**src/rtl/atm_pkg.sv**
```systemverilog
// Shared definitions for the account manager: session state encoding,
// default field widths and the tries-counter width helper.
package atm_pkg;

  // Session states; the encoding is visible to software debug taps.
  typedef enum logic [1:0] {
    IDLE   = 2'd0,
    VERIFY = 2'd1,
    READY  = 2'd2,
    EJECT  = 2'd3
  } state_t;

  localparam int DEF_CARD_W = 3;
  localparam int DEF_PSW_W  = 4;
  localparam int DEF_BAL_W  = 20;

  // Width needed to hold the values 0..max_tries.
  function automatic int tries_w(input int max_tries);
    return (max_tries < 1) ? 1 : $clog2(max_tries + 1);
  endfunction

endpackage

```
**src/rtl/account_store.sv**
```systemverilog
// On-chip account store: password, balance and (with ACCOUNT_LOCK_EN) a
// lock flag per user. One combinational read port, one write port, one
// lock-set strobe that targets the account on the read port.
// Reset clears every entry synchronously.
module account_store
  import atm_pkg::*;
#(
  parameter int CARD_W    = DEF_CARD_W,
  parameter int PSW_W     = DEF_PSW_W,
  parameter int BAL_W     = DEF_BAL_W,
  parameter int USERS_NUM = 8
) (
  input  logic              clk,
  input  logic              rst,
  input  logic [CARD_W-1:0] rd_idx,
  output logic [PSW_W-1:0]  rd_psw,
  output logic [BAL_W-1:0]  rd_bal,
  output logic              rd_lock,
  input  logic              wr_en,
  input  logic [CARD_W-1:0] wr_idx,
  input  logic              wr_psw_en,
  input  logic [PSW_W-1:0]  wr_psw,
  input  logic [BAL_W-1:0]  wr_bal,
  input  logic              lock_set
);

  localparam logic [CARD_W:0] USERS_L = (CARD_W + 1)'(USERS_NUM);

  logic [PSW_W-1:0] psw_mem [USERS_NUM];
  logic [BAL_W-1:0] bal_mem [USERS_NUM];
  logic             rd_ok;

  // Indices past the last account read as an empty entry.
  assign rd_ok  = {1'b0, rd_idx} < USERS_L;
  assign rd_psw = rd_ok ? psw_mem[rd_idx] : '0;
  assign rd_bal = rd_ok ? bal_mem[rd_idx] : '0;

  // Password/balance storage; password only written on provisioning.
  always_ff @(posedge clk) begin
    if (!rst) begin
      for (int i = 0; i < USERS_NUM; i++) begin
        psw_mem[i] <= '0;
        bal_mem[i] <= '0;
      end
    end else if (wr_en) begin
      bal_mem[wr_idx] <= wr_bal;
      if (wr_psw_en) psw_mem[wr_idx] <= wr_psw;
    end
  end

`ifdef ACCOUNT_LOCK_EN
  logic lock_mem [USERS_NUM];

  assign rd_lock = rd_ok & lock_mem[rd_idx];

  // Lock flags: provisioning clears, exhausted retries set.
  always_ff @(posedge clk) begin
    if (!rst) begin
      for (int i = 0; i < USERS_NUM; i++) lock_mem[i] <= 1'b0;
    end else begin
      if (wr_en && wr_psw_en) lock_mem[wr_idx] <= 1'b0;
      if (lock_set && rd_ok)  lock_mem[rd_idx] <= 1'b1;
    end
  end
`else
  logic unused_lock;
  assign unused_lock = lock_set;
  assign rd_lock     = 1'b0;
`endif

endmodule

```
**src/rtl/account_manager.sv**
```systemverilog
// Card session controller with an on-chip account store.
// Flow: IDLE -> VERIFY (bounded password retries) -> READY (balance
// read-out, write-back on op_done) -> IDLE; bad or exhausted cards park
// in EJECT until removed.
// Optional feature macro ACCOUNT_LOCK_EN: exhausting retries locks the
// account until reset or re-provisioning.
module account_manager
  import atm_pkg::*;
#(
  parameter int CARD_W    = DEF_CARD_W,
  parameter int PSW_W     = DEF_PSW_W,
  parameter int BAL_W     = DEF_BAL_W,
  parameter int USERS_NUM = 8,
  parameter int MAX_TRIES = 3
) (
  input  logic                         clk,
  input  logic                         rst,
  input  logic                         card_in,
  input  logic [CARD_W-1:0]            card_number,
  input  logic [PSW_W-1:0]             password_input,
  input  logic                         psw_valid,
  input  logic                         op_done,
  input  logic [BAL_W-1:0]             updated_balance,
  input  logic                         prov_we,
  input  logic [CARD_W-1:0]            prov_card,
  input  logic [PSW_W-1:0]             prov_psw,
  input  logic [BAL_W-1:0]             prov_balance,
  output logic [BAL_W-1:0]             balance,
  output logic                         auth_ok,
  output logic                         wrong_psw,
  output logic [tries_w(MAX_TRIES)-1:0] tries_left,
  output logic                         invalid_card,
  output logic                         card_locked
);

  localparam int              TW         = tries_w(MAX_TRIES);
  localparam logic [CARD_W:0] USERS_L    = (CARD_W + 1)'(USERS_NUM);
  localparam logic [TW-1:0]   TRIES_INIT = TW'(MAX_TRIES);
  localparam logic [TW-1:0]   TRIES_ONE  = TW'(1);

  state_t            state;
  logic [CARD_W-1:0] cur_card;

  logic [CARD_W-1:0] rd_idx;
  logic [PSW_W-1:0]  rd_psw;
  logic [BAL_W-1:0]  rd_bal;
  logic              rd_lock;
  logic              card_valid;
  logic              prov_hit;
  logic              commit;
  logic              wr_en;
  logic [CARD_W-1:0] wr_idx;
  logic [BAL_W-1:0]  wr_bal;
  logic              psw_match;
  logic              last_try;
  logic              lock_set;

  // In IDLE the store is looked up by the presented card (lock check),
  // afterwards by the latched session card.
  assign rd_idx     = (state == IDLE) ? card_number : cur_card;
  assign card_valid = {1'b0, card_number} < USERS_L;
  assign psw_match  = password_input == rd_psw;
  assign last_try   = tries_left == TRIES_ONE;

  // Provisioning and commit are exclusive by state, so one write port suffices.
  assign prov_hit = (state == IDLE) && prov_we && ({1'b0, prov_card} < USERS_L);
  assign commit   = (state == READY) && op_done;
  assign wr_en    = prov_hit | commit;
  assign wr_idx   = prov_hit ? prov_card : cur_card;
  assign wr_bal   = prov_hit ? prov_balance : updated_balance;

`ifdef ACCOUNT_LOCK_EN
  assign lock_set = (state == VERIFY) && card_in && psw_valid && !psw_match && last_try;
`else
  logic unused_lock;
  assign unused_lock = rd_lock;
  assign lock_set    = 1'b0;
`endif

  account_store #(
    .CARD_W    (CARD_W),
    .PSW_W     (PSW_W),
    .BAL_W     (BAL_W),
    .USERS_NUM (USERS_NUM)
  ) u_store (
    .clk       (clk),
    .rst       (rst),
    .rd_idx    (rd_idx),
    .rd_psw    (rd_psw),
    .rd_bal    (rd_bal),
    .rd_lock   (rd_lock),
    .wr_en     (wr_en),
    .wr_idx    (wr_idx),
    .wr_psw_en (prov_hit),
    .wr_psw    (prov_psw),
    .wr_bal    (wr_bal),
    .lock_set  (lock_set)
  );

  // Session FSM with registered outputs; pulses default low each cycle.
  always_ff @(posedge clk) begin
    if (!rst) begin
      state        <= IDLE;
      cur_card     <= '0;
      balance      <= '0;
      auth_ok      <= 1'b0;
      wrong_psw    <= 1'b0;
      tries_left   <= '0;
      invalid_card <= 1'b0;
      card_locked  <= 1'b0;
    end else begin
      wrong_psw    <= 1'b0;
      invalid_card <= 1'b0;
      case (state)
        IDLE: begin
          // A provisioning write holds off session start by one cycle.
          if (card_in && !prov_we) begin
            if (!card_valid) begin
              invalid_card <= 1'b1;
              state        <= EJECT;
            end
`ifdef ACCOUNT_LOCK_EN
            else if (rd_lock) begin
              card_locked <= 1'b1;
              state       <= EJECT;
            end
`endif
            else begin
              cur_card   <= card_number;
              tries_left <= TRIES_INIT;
              state      <= VERIFY;
            end
          end
        end
        VERIFY: begin
          if (!card_in) begin
            tries_left <= '0;
            state      <= IDLE;
          end else if (psw_valid) begin
            if (psw_match) begin
              auth_ok <= 1'b1;
              balance <= rd_bal;
              state   <= READY;
            end else begin
              wrong_psw  <= 1'b1;
              tries_left <= tries_left - TRIES_ONE;
              if (last_try) state <= EJECT;
            end
          end
        end
        READY: begin
          // The commit lands in the store even when the card leaves this cycle.
          if (op_done) balance <= updated_balance;
          if (!card_in) begin
            auth_ok    <= 1'b0;
            balance    <= '0;
            tries_left <= '0;
            state      <= IDLE;
          end
        end
        EJECT: begin
          if (!card_in) begin
            card_locked <= 1'b0;
            state       <= IDLE;
          end
        end
        default: state <= IDLE;
      endcase
    end
  end

endmodule

```
**config.mk**
```make
export PLATFORM = asap7
export DESIGN_NAME = account_manager
export DESIGN_NICKNAME = d
export VERILOG_FILES = /design/src/rtl/atm_pkg.sv /design/src/rtl/account_store.sv /design/src/rtl/account_manager.sv
export SDC_FILE = /design/constraint.sdc
export NUM_CORES = 1
export LEC_CHECK = 0
export ABC_CLOCK_PERIOD_IN_PS = 500
export BUFFER_PORTS_ARGS = -buffer_cell BUFx2_ASAP7_75t_R
export CORE_ASPECT_RATIO = 0.9
export CORE_MARGIN = 1
export CORE_UTILIZATION = 50
export CORNER = WC
export CTS_BUF_LIST = BUFx4_ASAP7_75t_R BUFx8_ASAP7_75t_R
export DETAILED_ROUTE_END_ITERATION = 7
export PLACE_DENSITY = 0.72
export SETUP_SLACK_MARGIN = 30.0
export SLEW_MARGIN = 15
export SYNTH_ARGS = -nofsm -noshare
export SYNTH_HDL_FRONTEND = slang
export SYNTH_SLANG_ARGS = --single-unit
```
**constraint.sdc**
```tcl
# times in ps, capacitances in fF
create_clock -name clk -period 500 [get_ports clk]
set_input_delay 75 -clock clk [delete_from_list [all_inputs] [get_ports clk]]
set_output_delay 75 -clock clk [all_outputs]
set_load 2 [all_outputs]
```
==> run_results.csv, run 1 <==
group,metric,value,unit
critical_path,end_kind,"flip-flop",
clocking,h-tree-depth,1,
final_layout,regArea,64.5,um^2
critical_path,cp-start-kind,"flip-flop",
placed_design,gp_congestion,0.592,
timing,rsz0062_at_grt,"yes",
final_layout,final_nets,1756,
timing,timing.hold.ws,17.5,ps
clocking,clock_sinks,221,
global_route,grt_max_degree,111,
timing,setup_viol,218,
global_route,grt_pass1_vias,13355,
synth,synth_cell_types,34,
power_and_ir_drop,power,0.00116,W
run,cap_violations,0,
synth,ys_ff_latch,221,
synth,synth_area,178,um^2
critical_path,setup.worst_path.class,"reg -> reg",
critical_path,cp.required,634,ps
synth,yosysTopAreaCellShare,36.3,%
critical_path,worst-endpoint-arrival,754,ps
critical_path,path_max_fanout,7,
drt,wl,5000,um
drt,drcViolationCount,0,
timing,worst_pin_slew,288,ps
die,coreArea,348,um^2
clocking,path_clk_slew,24,ps
drt,wl_m2,1800,um
die,die-area,435,um^2
final_layout,area_delta_synth_final,14.1,%
clocking,clock_latency,152,ps
synth,avgSynthCellArea,0.115,um^2
synth,synth_largest_area_cell,"DFFHQNx1",
timing,relSlewSlack,9.88,%
clocking,cts_root_buf,"BUFx4",
drt,vias,15496,
power_and_ir_drop,power_density,5700,mW/mm^2
power_and_ir_drop,p_leak,2810,nW
critical_path,rrSetupSlack,-120,ps
synth,ys_warn_count,1,
drt,dr.first_iter.drc_count,536,
drt,m3_length,2240,um
worst_hold_path,hold_path.class,"in -> reg",
clocking,cts_buffers,27,
final_layout,drive_above_1_share,32.4,%
global_route,grt_overflow,0,
clocking,clock_path_buffers,3,
final_layout,nFillCells,1865,
final_layout,antenna_cells,0,
timing,fin_crit,620,ps
power_and_ir_drop,ir_drop,2.51,mV
synth,synth_seq_area_share,36.3,%
timing,finalCritPeriodShare,124,%
die,rows,65,
drt,wire_per_inst,2.72,um
drt,drtPass1Iterations,4,
timing,maxSlewViolCount,0,
timing,hold_violations,0,
die,die_h,19.9,um
drt,viasPerCell,8.41,
status,run_status,"finished with violations",
placed_design,dp.final_hpwl,3330,um
timing,skew,16.0,ps
drt,antenna_left,0,
die,dieWidth,21.9,um
global_route,grt_pass1_wl,7410,um
clocking,cts_tree,"built",
synth,synth_area_leaders,"DFFHQNx1 36%, AO21x1 16%, AND3x1 15%, OA211x2 6.2%, INVx1 5.5%",
die,io_pins,86,
final_layout,multi_input_area,93.3,um^2
timing,setup_ws,-120,ps
status,violations,"negative setup slack",
global_route,grt_usage,13.4,%
timing,fmax,1610,MHz
die,initial_core_util,51.1,%
synth,synth_cells,1547,
drt,dr_wl_m4,856,um
placed_design,port_buffers,83,
[state kept, by name (all words and copies together), names as in the netlist]
name	cells
balance	20
wrong_psw	1
cur_card	3
auth_ok	1
state	2
tries_left	2
u_store.bal_mem	160
u_store.psw_mem	32
[worst max-delay path, cell delays in order, from the launching register on]
cell	delay, ps
DFFHQNx2	122
BUFx3	45
AND2x4	37
AO31x2	33
OR5x1	71
OA211x2	60
OR3x1	54
AO211x2	53
BUFx6f	36
OA21x2	36
OR3x2	52
[cell families after synthesis]
group                     count (synthesis)  synth area share (%)
AOI/OAI and AO/OA                       505                  28.8
xor gates and xnor gates                  1                0.0903
buffers and inverters                   368                  12.0
DFF                                     221                  36.3
other                                     1                0.0246
and+or+nand+nor                         451                  22.8
[worst paths after layout]
| path | from | end | cells after the start |
|---|---|---|---|
| worst max-delay path | state[0]$_SDFFE_PN0P_ | balance[3]$_SDFFE_PN0P_ | 10 |
| worst min-delay path | card_number[2] | cur_card[2]$_SDFFE_PN0P_ | 3 |
| worst min register to register | u_store.bal_mem[6][10]$_SDFFCE_PN0P_ | u_store.bal_mem[6][10]$_SDFFCE_PN0P_ | 3 |
| worst max register to register | state[0]$_SDFFE_PN0P_ | balance[3]$_SDFFE_PN0P_ | 10 |
[layout make-up]
cell class / count / share of cell area, %
multi-input cells: 959 / 46.0
repair buffers: 261 / 12.2
flip-flops and latches: 221 / 31.8
clock inverters: 4 / 0.137
tie cells: 2 / 0.0431
inverters: 224 / 4.85
clock buffers: 41 / 3.18
well taps: 130 / 1.87
[layer usage]
metal,part of all wire [%],track usage (%)
M2,36,33.7
M3,45,25.4
M4,17,4.07
M5,2.1,2.05
M6,0.14,0
M7,0,0
[Yosys cell counts (all sizes together)]
| library cell | count |
|---|---|
| XNOR2 | 1 |
| AO32 | 20 |
| OR5 | 8 |
| AND4 | 9 |
| NOR2 | 5 |
| OAI21 | 3 |
| OA33 | 21 |
| NOR3 | 2 |
| DFFHQN | 221 |
| AO21 | 319 |
| OR4 | 8 |
| AND2 | 43 |
| OR3 | 25 |
| OA21 | 31 |
| INV | 224 |
| NAND2 | 35 |
| AND3 | 312 |
| AOI211 | 3 |
| BUF | 144 |
| TIELO | 1 |
| OR2 | 4 |
| AO211 | 2 |
| AO31 | 9 |
| AOI21 | 2 |
| OA211 | 95 |
[placed cells by master (no fill, tap or decap), types with 4 or more instances in the layout]
cell type,count
BUFx8,31
OA33x2,21
AO31x2,9
INVx1,222
NAND2x1,23
OR5x1,8
OA21x2,31
AND2x2,39
BUFx6f,67
NAND2x2,12
AND3x1,311
NOR2x2,5
AO21x1,318
AND2x4,4
OA211x2,95
INVx2,4
BUFx4,10
OR2x2,4
BUFx3,27
OR3x2,19
OR3x1,6
AND4x1,9
AO32x1,20
DFFHQNx1,220
BUFx2,162
OR4x1,8
[metrics by stage]
step	setup slack, ps	cells	utilization (%)	setup TNS [ps]	cell area (um^2)
2_1_floorplan	-62.6	1548	-	-5745	179
3_3_place_gp	-97.6	1761	55.1	-13861	192
3_5_place_dp	-103	1761	55.1	-14987	192
4_1_cts	-111	1828	57.7	-17229	201
5_1_grt	-132	1842	58.3	-22392	203
6_report	-120	1842	58.3	-19864	203
[where the power goes]
group          switching (W)  internal [W]
Sequential        0.00000877      0.000452
Combinational       0.000181      0.000170
Clock               0.000149      0.000193
Total               0.000339      0.000815
[repair_timing]
action                                  4_1_cts  5_1_grt
gates resized for setup                      15       25
endpoints found under the setup margin      218      218
hold buffers                                 12        5
pin swaps                                     6       13
hold endpoints to repair                     39       32
setup buffers                                 7        5
gates cloned                                  3        4
Power figures use the tool's default switching activity.
==> run 2: changes to the inputs <==
--- a/config.mk
+++ b/config.mk
@@ -15,6 +15,7 @@
 export DETAILED_ROUTE_END_ITERATION = 7
 export PLACE_DENSITY = 0.72
 export SETUP_SLACK_MARGIN = 30.0
+export SKIP_CTS_REPAIR_TIMING = 1
 export SLEW_MARGIN = 15
 export SYNTH_ARGS = -nofsm -noshare
 export SYNTH_HDL_FRONTEND = slang
==> run_results.csv, run 2 (synthesized netlist as in run 1, its figures left out) <==
group,metric,value,unit
status,run_status,"finished with violations",
status,violations,"negative setup slack",
run,cap_violations,0,
worst_hold_path,hold_path.class,"in -> reg",
die,initial_core_util,51.1,%
clocking,clock_path_buffers,3,
clocking,cts_buffers,27,
timing,finalCritPeriodShare,124,%
final_layout,stdcell_count,1841,
timing,setup_viol,218,
drt,drtPass1Iterations,4,
global_route,grt_max_degree,111,
timing,hold_violations,0,
placed_design,dp.cells,1761,
final_layout,final_nets,1755,
drt,dr.first_iter.drc_count,554,
final_layout,antenna_cells,0,
critical_path,worst-endpoint-arrival,754,ps
timing,fin_crit,620,ps
global_route,grt_overflow,0,
final_layout,mostFrequentLayoutCell,"AO21x1",
final_layout,final_util,58.3,%
critical_path,worst_path_max_delay_cell,"DFFHQNx2",
power_and_ir_drop,ir_drop,2.51,mV
global_route,grt_pass1_wl,7330,um
power_and_ir_drop,power,0.00116,W
power_and_ir_drop,p_leak,2810,nW
drt,dr_wl_m4,839,um
final_layout,drive_above_1_share,32.6,%
critical_path,setup.worst_path.class,"reg -> reg",
final_layout,largest_reg_flops,160,
drt,drcViolationCount,0,
drt,wl_m2,1770,um
placed_design,gp_congestion,0.592,
clocking,clock_latency,152,ps
placed_design,dp.final_hpwl,3330,um
drt,antenna_left,0,
clocking,clock_sinks,221,
power_and_ir_drop,power_density,5700,mW/mm^2
final_layout,area_delta_synth_final,14.2,%
drt,top_layer,"M6",
critical_path,crit_chain,"BUFx6f -> AND4x1 -> AO31x2 -> OR5x1 -> OA211x2 -> OR3x1 -> AO211x2 -> BUFx6f -> OA21x2 -> OR3x2",
drt,m3_length,2260,um
final_layout,most-common-layout-cells,"317 x AO21x1, 310 x AND3x1, 222 x INVx1",
clocking,path_clk_slew,25,ps
timing,rsz0062_at_grt,"yes",
clocking,cts_tree,"built",
die,rows,65,
timing,skew,15.7,ps
die,io_pins,86,
final_layout,top_regs,"u_store.bal_mem: 160 flops, u_store.psw_mem: 32 flops, balance: 20 flops",
die,dieWidth,21.9,um
critical_path,slowest_delay,118,ps
final_layout,nFillCells,1878,
timing,final.setup.tns,-17781,ps
die,die-area,435,um^2
critical_path,end_kind,"flip-flop",
critical_path,path_max_fanout,12,
timing,fmax,1610,MHz
die,coreArea,348,um^2
critical_path,cp-start-kind,"flip-flop",
drt,wire_per_inst,2.71,um
timing,worst_pin_slew,266,ps
die,die_h,19.9,um
timing,setup_ws,-120,ps
clocking,cts_root_buf,"BUFx4",
timing,maxSlewViolCount,0,
global_route,grt_pass1_vias,13219,
critical_path,cp.required,634,ps
drt,wl,4990,um
global_route,grt_usage,13.3,%
drt,vias,15540,
drt,viasPerCell,8.44,
placed_design,port_buffers,83,
critical_path,crit_top_cell,"BUFx6f",
timing,relSlewSlack,16.8,%
final_layout,top_register,"u_store.bal_mem",
clocking,h-tree-depth,1,
run 2: critical path: cells and delay by family (launching register included):
family	cells	cell delay, ps
flip-flops	1	118
AO/OA/AOI/OAI	4	180
buffers and inverters	2	86
AND/OR/NAND/NOR	4	211
run 2: final timing paths:
check	from	cells past startpoint	to	slack (ps)
setup / recovery	state[1]$_SDFFE_PN0P_	10	balance[3]$_SDFFE_PN0P_	-120
hold / removal	card_number[2]	3	cur_card[2]$_SDFFE_PN0P_	17
setup reg to reg	state[1]$_SDFFE_PN0P_	10	balance[3]$_SDFFE_PN0P_	-120
hold reg to reg	u_store.bal_mem[6][10]$_SDFFCE_PN0P_	3	u_store.bal_mem[6][10]$_SDFFCE_PN0P_	114
run 2: per-layer routing:
layer	GRT usage, %	vias up
M4	3.87	122
M6	0	0
M3	25.3	1499
M2	33.4	8213
M1	-	5696
M7	0	-
M5	2.01	10
run 2: report_power, final:
part / internal, W / switching (W)
Combinational: 0.000170 / 0.000181
Clock: 0.000193 / 0.000148
Sequential: 0.000452 / 0.00000888
run 2: layout make-up:
type | instances | area, um^2 | area share [%]
multi-input combinational | 959 | 93.4 | 46.0
sequential | 221 | 64.5 | 31.8
timing repair buffer | 260 | 24.6 | 12.1
inverter | 224 | 9.83 | 4.84
clock buffer | 41 | 6.44 | 3.18
tap | 130 | 3.79 | 1.87
clock inverter | 4 | 0.277 | 0.137
tie | 2 | 0.0875 | 0.0431
run 2: per-stage QoR:
stage               instance area (um^2)  setup WS [ps]  hold slack (ps)
floorplan                            179          -62.6             78.9
global placement                     192          -97.6              113
detailed placement                   192           -103              113
CTS                                  198           -120            -42.6
global route                         203           -128             7.15
finish                               203           -120             17.3
==> run 3: changes to the inputs <==
--- a/config.mk
+++ b/config.mk
@@ -5,6 +5,7 @@
 export SDC_FILE = /design/constraint.sdc
 export NUM_CORES = 1
 export LEC_CHECK = 0
+export ABC_AREA = 1
 export ABC_CLOCK_PERIOD_IN_PS = 500
 export BUFFER_PORTS_ARGS = -buffer_cell BUFx2_ASAP7_75t_R
 export CORE_ASPECT_RATIO = 0.9
==> run_results.csv, run 3 <==
group,metric,value,unit
status,run_status,"finished with violations",
status,violations,"negative setup slack",
die,die-area,445,um^2
critical_path,cp-start-kind,"flip-flop",
drt,antenna_left,0,
final_layout,most-common-layout-cells,"265 x INVx1, 221 x DFFHQNx1, 209 x AO21x1",
timing,fmax,1660,MHz
synth,ys.flop_type,"DFFHQNx1",
die,io_pins,86,
timing,fin_crit,604,ps
final_layout,area_delta_synth_final,7.88,%
final_layout,top_regs,"u_store.bal_mem: 160 flops, u_store.psw_mem: 32 flops, balance: 20 flops",
global_route,grt_overflow,0,
timing,finalCritPeriodShare,121,%
power_and_ir_drop,p_leak,2400,nW
timing,timing.hold.ws,7.48,ps
clocking,cts_buffers,28,
synth,synth_seq_area_share,35.4,%
final_layout,final_nets,1606,
final_layout,regArea,64.4,um^2
synth,synth_area_leaders,"DFFHQNx1 35%, AO32x1 12%, BUFx2 12%, AO21x1 10%, INVx1 6.6%",
clocking,cts_root_buf,"BUFx4",
global_route,m4_usage,3.16,%
power_and_ir_drop,p_seq_share,36.1,%
synth,avgSynthCellArea,0.118,um^2
synth,yosys-top-cells-count,"297 x BUFx2, 273 x INVx1, 221 x DFFHQNx1, 210 x AO21x1, 192 x AO32x1",
placed_design,dp_slack,-101,ps
placed_design,port_buffers,83,
synth,synthArstFlopShare,0,%
placed_design,gp_congestion,0.595,
power_and_ir_drop,power_switching,0.000432,W
synth,yosysTopAreaCellShare,35.4,%
synth,synth_most_common_cell,"BUFx2",
drt,drtPass1Iterations,4,
synth,ys_ff_latch,221,
power_and_ir_drop,power,0.00129,W
final_layout,mostFrequentLayoutCell,"INVx1",
clocking,cts_tree,"built",
timing,relSlewSlack,49.2,%
power_and_ir_drop,switching_share,33.6,%
drt,drcViolationCount,0,
critical_path,cp.required,619,ps
clocking,clock_path_buffers,3,
critical_path,rrSetupSlack,-104,ps
drt,vias,13508,
placed_design,dp.final_hpwl,2910,um
global_route,grt_usage,11.1,%
synth,synth_cell_types,33,
final_layout,largest_reg_flops,160,
power_and_ir_drop,ir_drop,2.19,mV
die,rows,66,
clocking,clock_latency,150,ps
timing,maxSlewViolCount,0,
critical_path,setup.worst_path.class,"reg -> reg",
die,coreArea,358,um^2
drt,wire_per_inst,2.54,um
global_route,busiest_layer,"M2",
final_layout,antenna_cells,0,
die,initial_core_util,50.9,%
global_route,grt_pass1_wl,6320,um
worst_hold_path,hold_path.class,"in -> reg",
timing,worst_pin_slew,162,ps
clocking,clock_sinks,221,
run,cap_violations,0,
power_and_ir_drop,p_int,0.000851,W
final_layout,multi_input_area,82.3,um^2
synth,ys_warn_count,1,
critical_path,end_kind,"flip-flop",
final_layout,top_register,"u_store.bal_mem",
timing,rsz0062_at_grt,"yes",
global_route,grt_pass1_vias,11675,
timing,setup_viol,218,
timing,final.setup.tns,-13071,ps
critical_path,worst-endpoint-arrival,723,ps
synth,synth_cells,1544,
final_layout,final_util,54.9,%
global_route,m2_usage,27.1,%
global_route,grt_max_degree,51,
power_and_ir_drop,power_density,6540,mW/mm^2
drt,viasPerCell,7.98,
die,die_h,20.1,um
power_and_ir_drop,clockPowerShare,26.0,%
synth,synth_largest_area_cell,"DFFHQNx1",
clocking,h-tree-depth,1,
timing,setup_ws,-104,ps
timing,skew,10.9,ps
global_route,use_m3,21.7,%
drt,wl,4290,um
die,dieWidth,22.1,um
timing,hold_violations,0,
synth,synth_area,182,um^2
drt,dr.first_iter.drc_count,327,
final_layout,drive_above_1_share,26.3,%
final_layout,nFillCells,1759,
clocking,path_clk_slew,24,ps
critical_path,path_max_fanout,7,
power_and_ir_drop,power_frac_comb,37.9,%
## run 3: changes by cell type after synthesis, sizes merged, moves of 30 or more
cell,before,now
OA211,95,2
NOR2,5,39
OA21,31,1
AO21,319,210
AOI21,2,102
BUF,144,312
AO32,20,192
AND3,312,30
OAI21,3,60
INV,224,278
NAND3,0,30
## run 3: kinds of logic after synthesis
family,count (synthesis),synth area share (%)
buf+inv,590,20.1
simple gates,143,9.82
flops,221,35.4
compound gates,588,34.6
other cells,1,0.0240
xor+xnor,1,0.0880
## run 3: layout make-up
| cell class | count | area share [%] |
|---|---|---|
| multi-input combinational | 732 | 41.9 |
| clock buffer | 40 | 3.15 |
| inverter | 278 | 6.36 |
| timing repair buffer | 283 | 13.5 |
| sequential | 221 | 32.8 |
| clock inverter | 4 | 0.297 |
| tie | 2 | 0.0445 |
| tap | 132 | 1.96 |
## run 3: worst max-delay path, stage by stage, from the launching register on
cell and delay (ps):
DFFHQNx1 98, NAND2x2 46, BUFx3 39, NAND2x1 15
OAI21x1 26, BUFx2 47, OAI21x1 21, AO21x1 38
AOI21x1 27, NOR2x1 29, NOR2x2 21, NAND2x2 19
AOI21x1 40, BUFx6f 55, NAND3x2 19, AOI21x1 20
## run 3: worst paths after layout
kind	from	to	depth (start not counted)
worst max-delay path	state[0]$_SDFFE_PN0P_	balance[9]$_SDFFE_PN0P_	15
worst min-delay path	updated_balance[6]	balance[6]$_SDFFE_PN0P_	5
worst max register to register	state[0]$_SDFFE_PN0P_	balance[9]$_SDFFE_PN0P_	15
worst min register to register	auth_ok$_SDFFE_PN0P_	auth_ok$_SDFFE_PN0P_	1
## run 3: metal layers
layer / vias to the layer above / wire, um
M1: 5095 / -
M2: 7214 / 1490
M3: 1055 / 2020
M4: 138 / 660
M5: 4 / 121
M6: 2 / 3
M7: - / 0
## run 3: power groups by stage
stage	Clock [W]	Sequential [W]	Combinational, W
floorplan	0	0.000477	0.000375
global placement	0	0.000478	0.000447
detailed placement	0	0.000478	0.000449
global route	0.000350	0.000465	0.000505
CTS	0.000335	0.000464	0.000450
finish	0.000334	0.000464	0.000487
## run 3: per-stage QoR
stage                     std cells  cell area, um^2
after CTS                      1629              189
after global routing           1692              197
after floorplan                1545              183
final                          1692              197
after detailed placement       1585              182
after global placement         1585              182
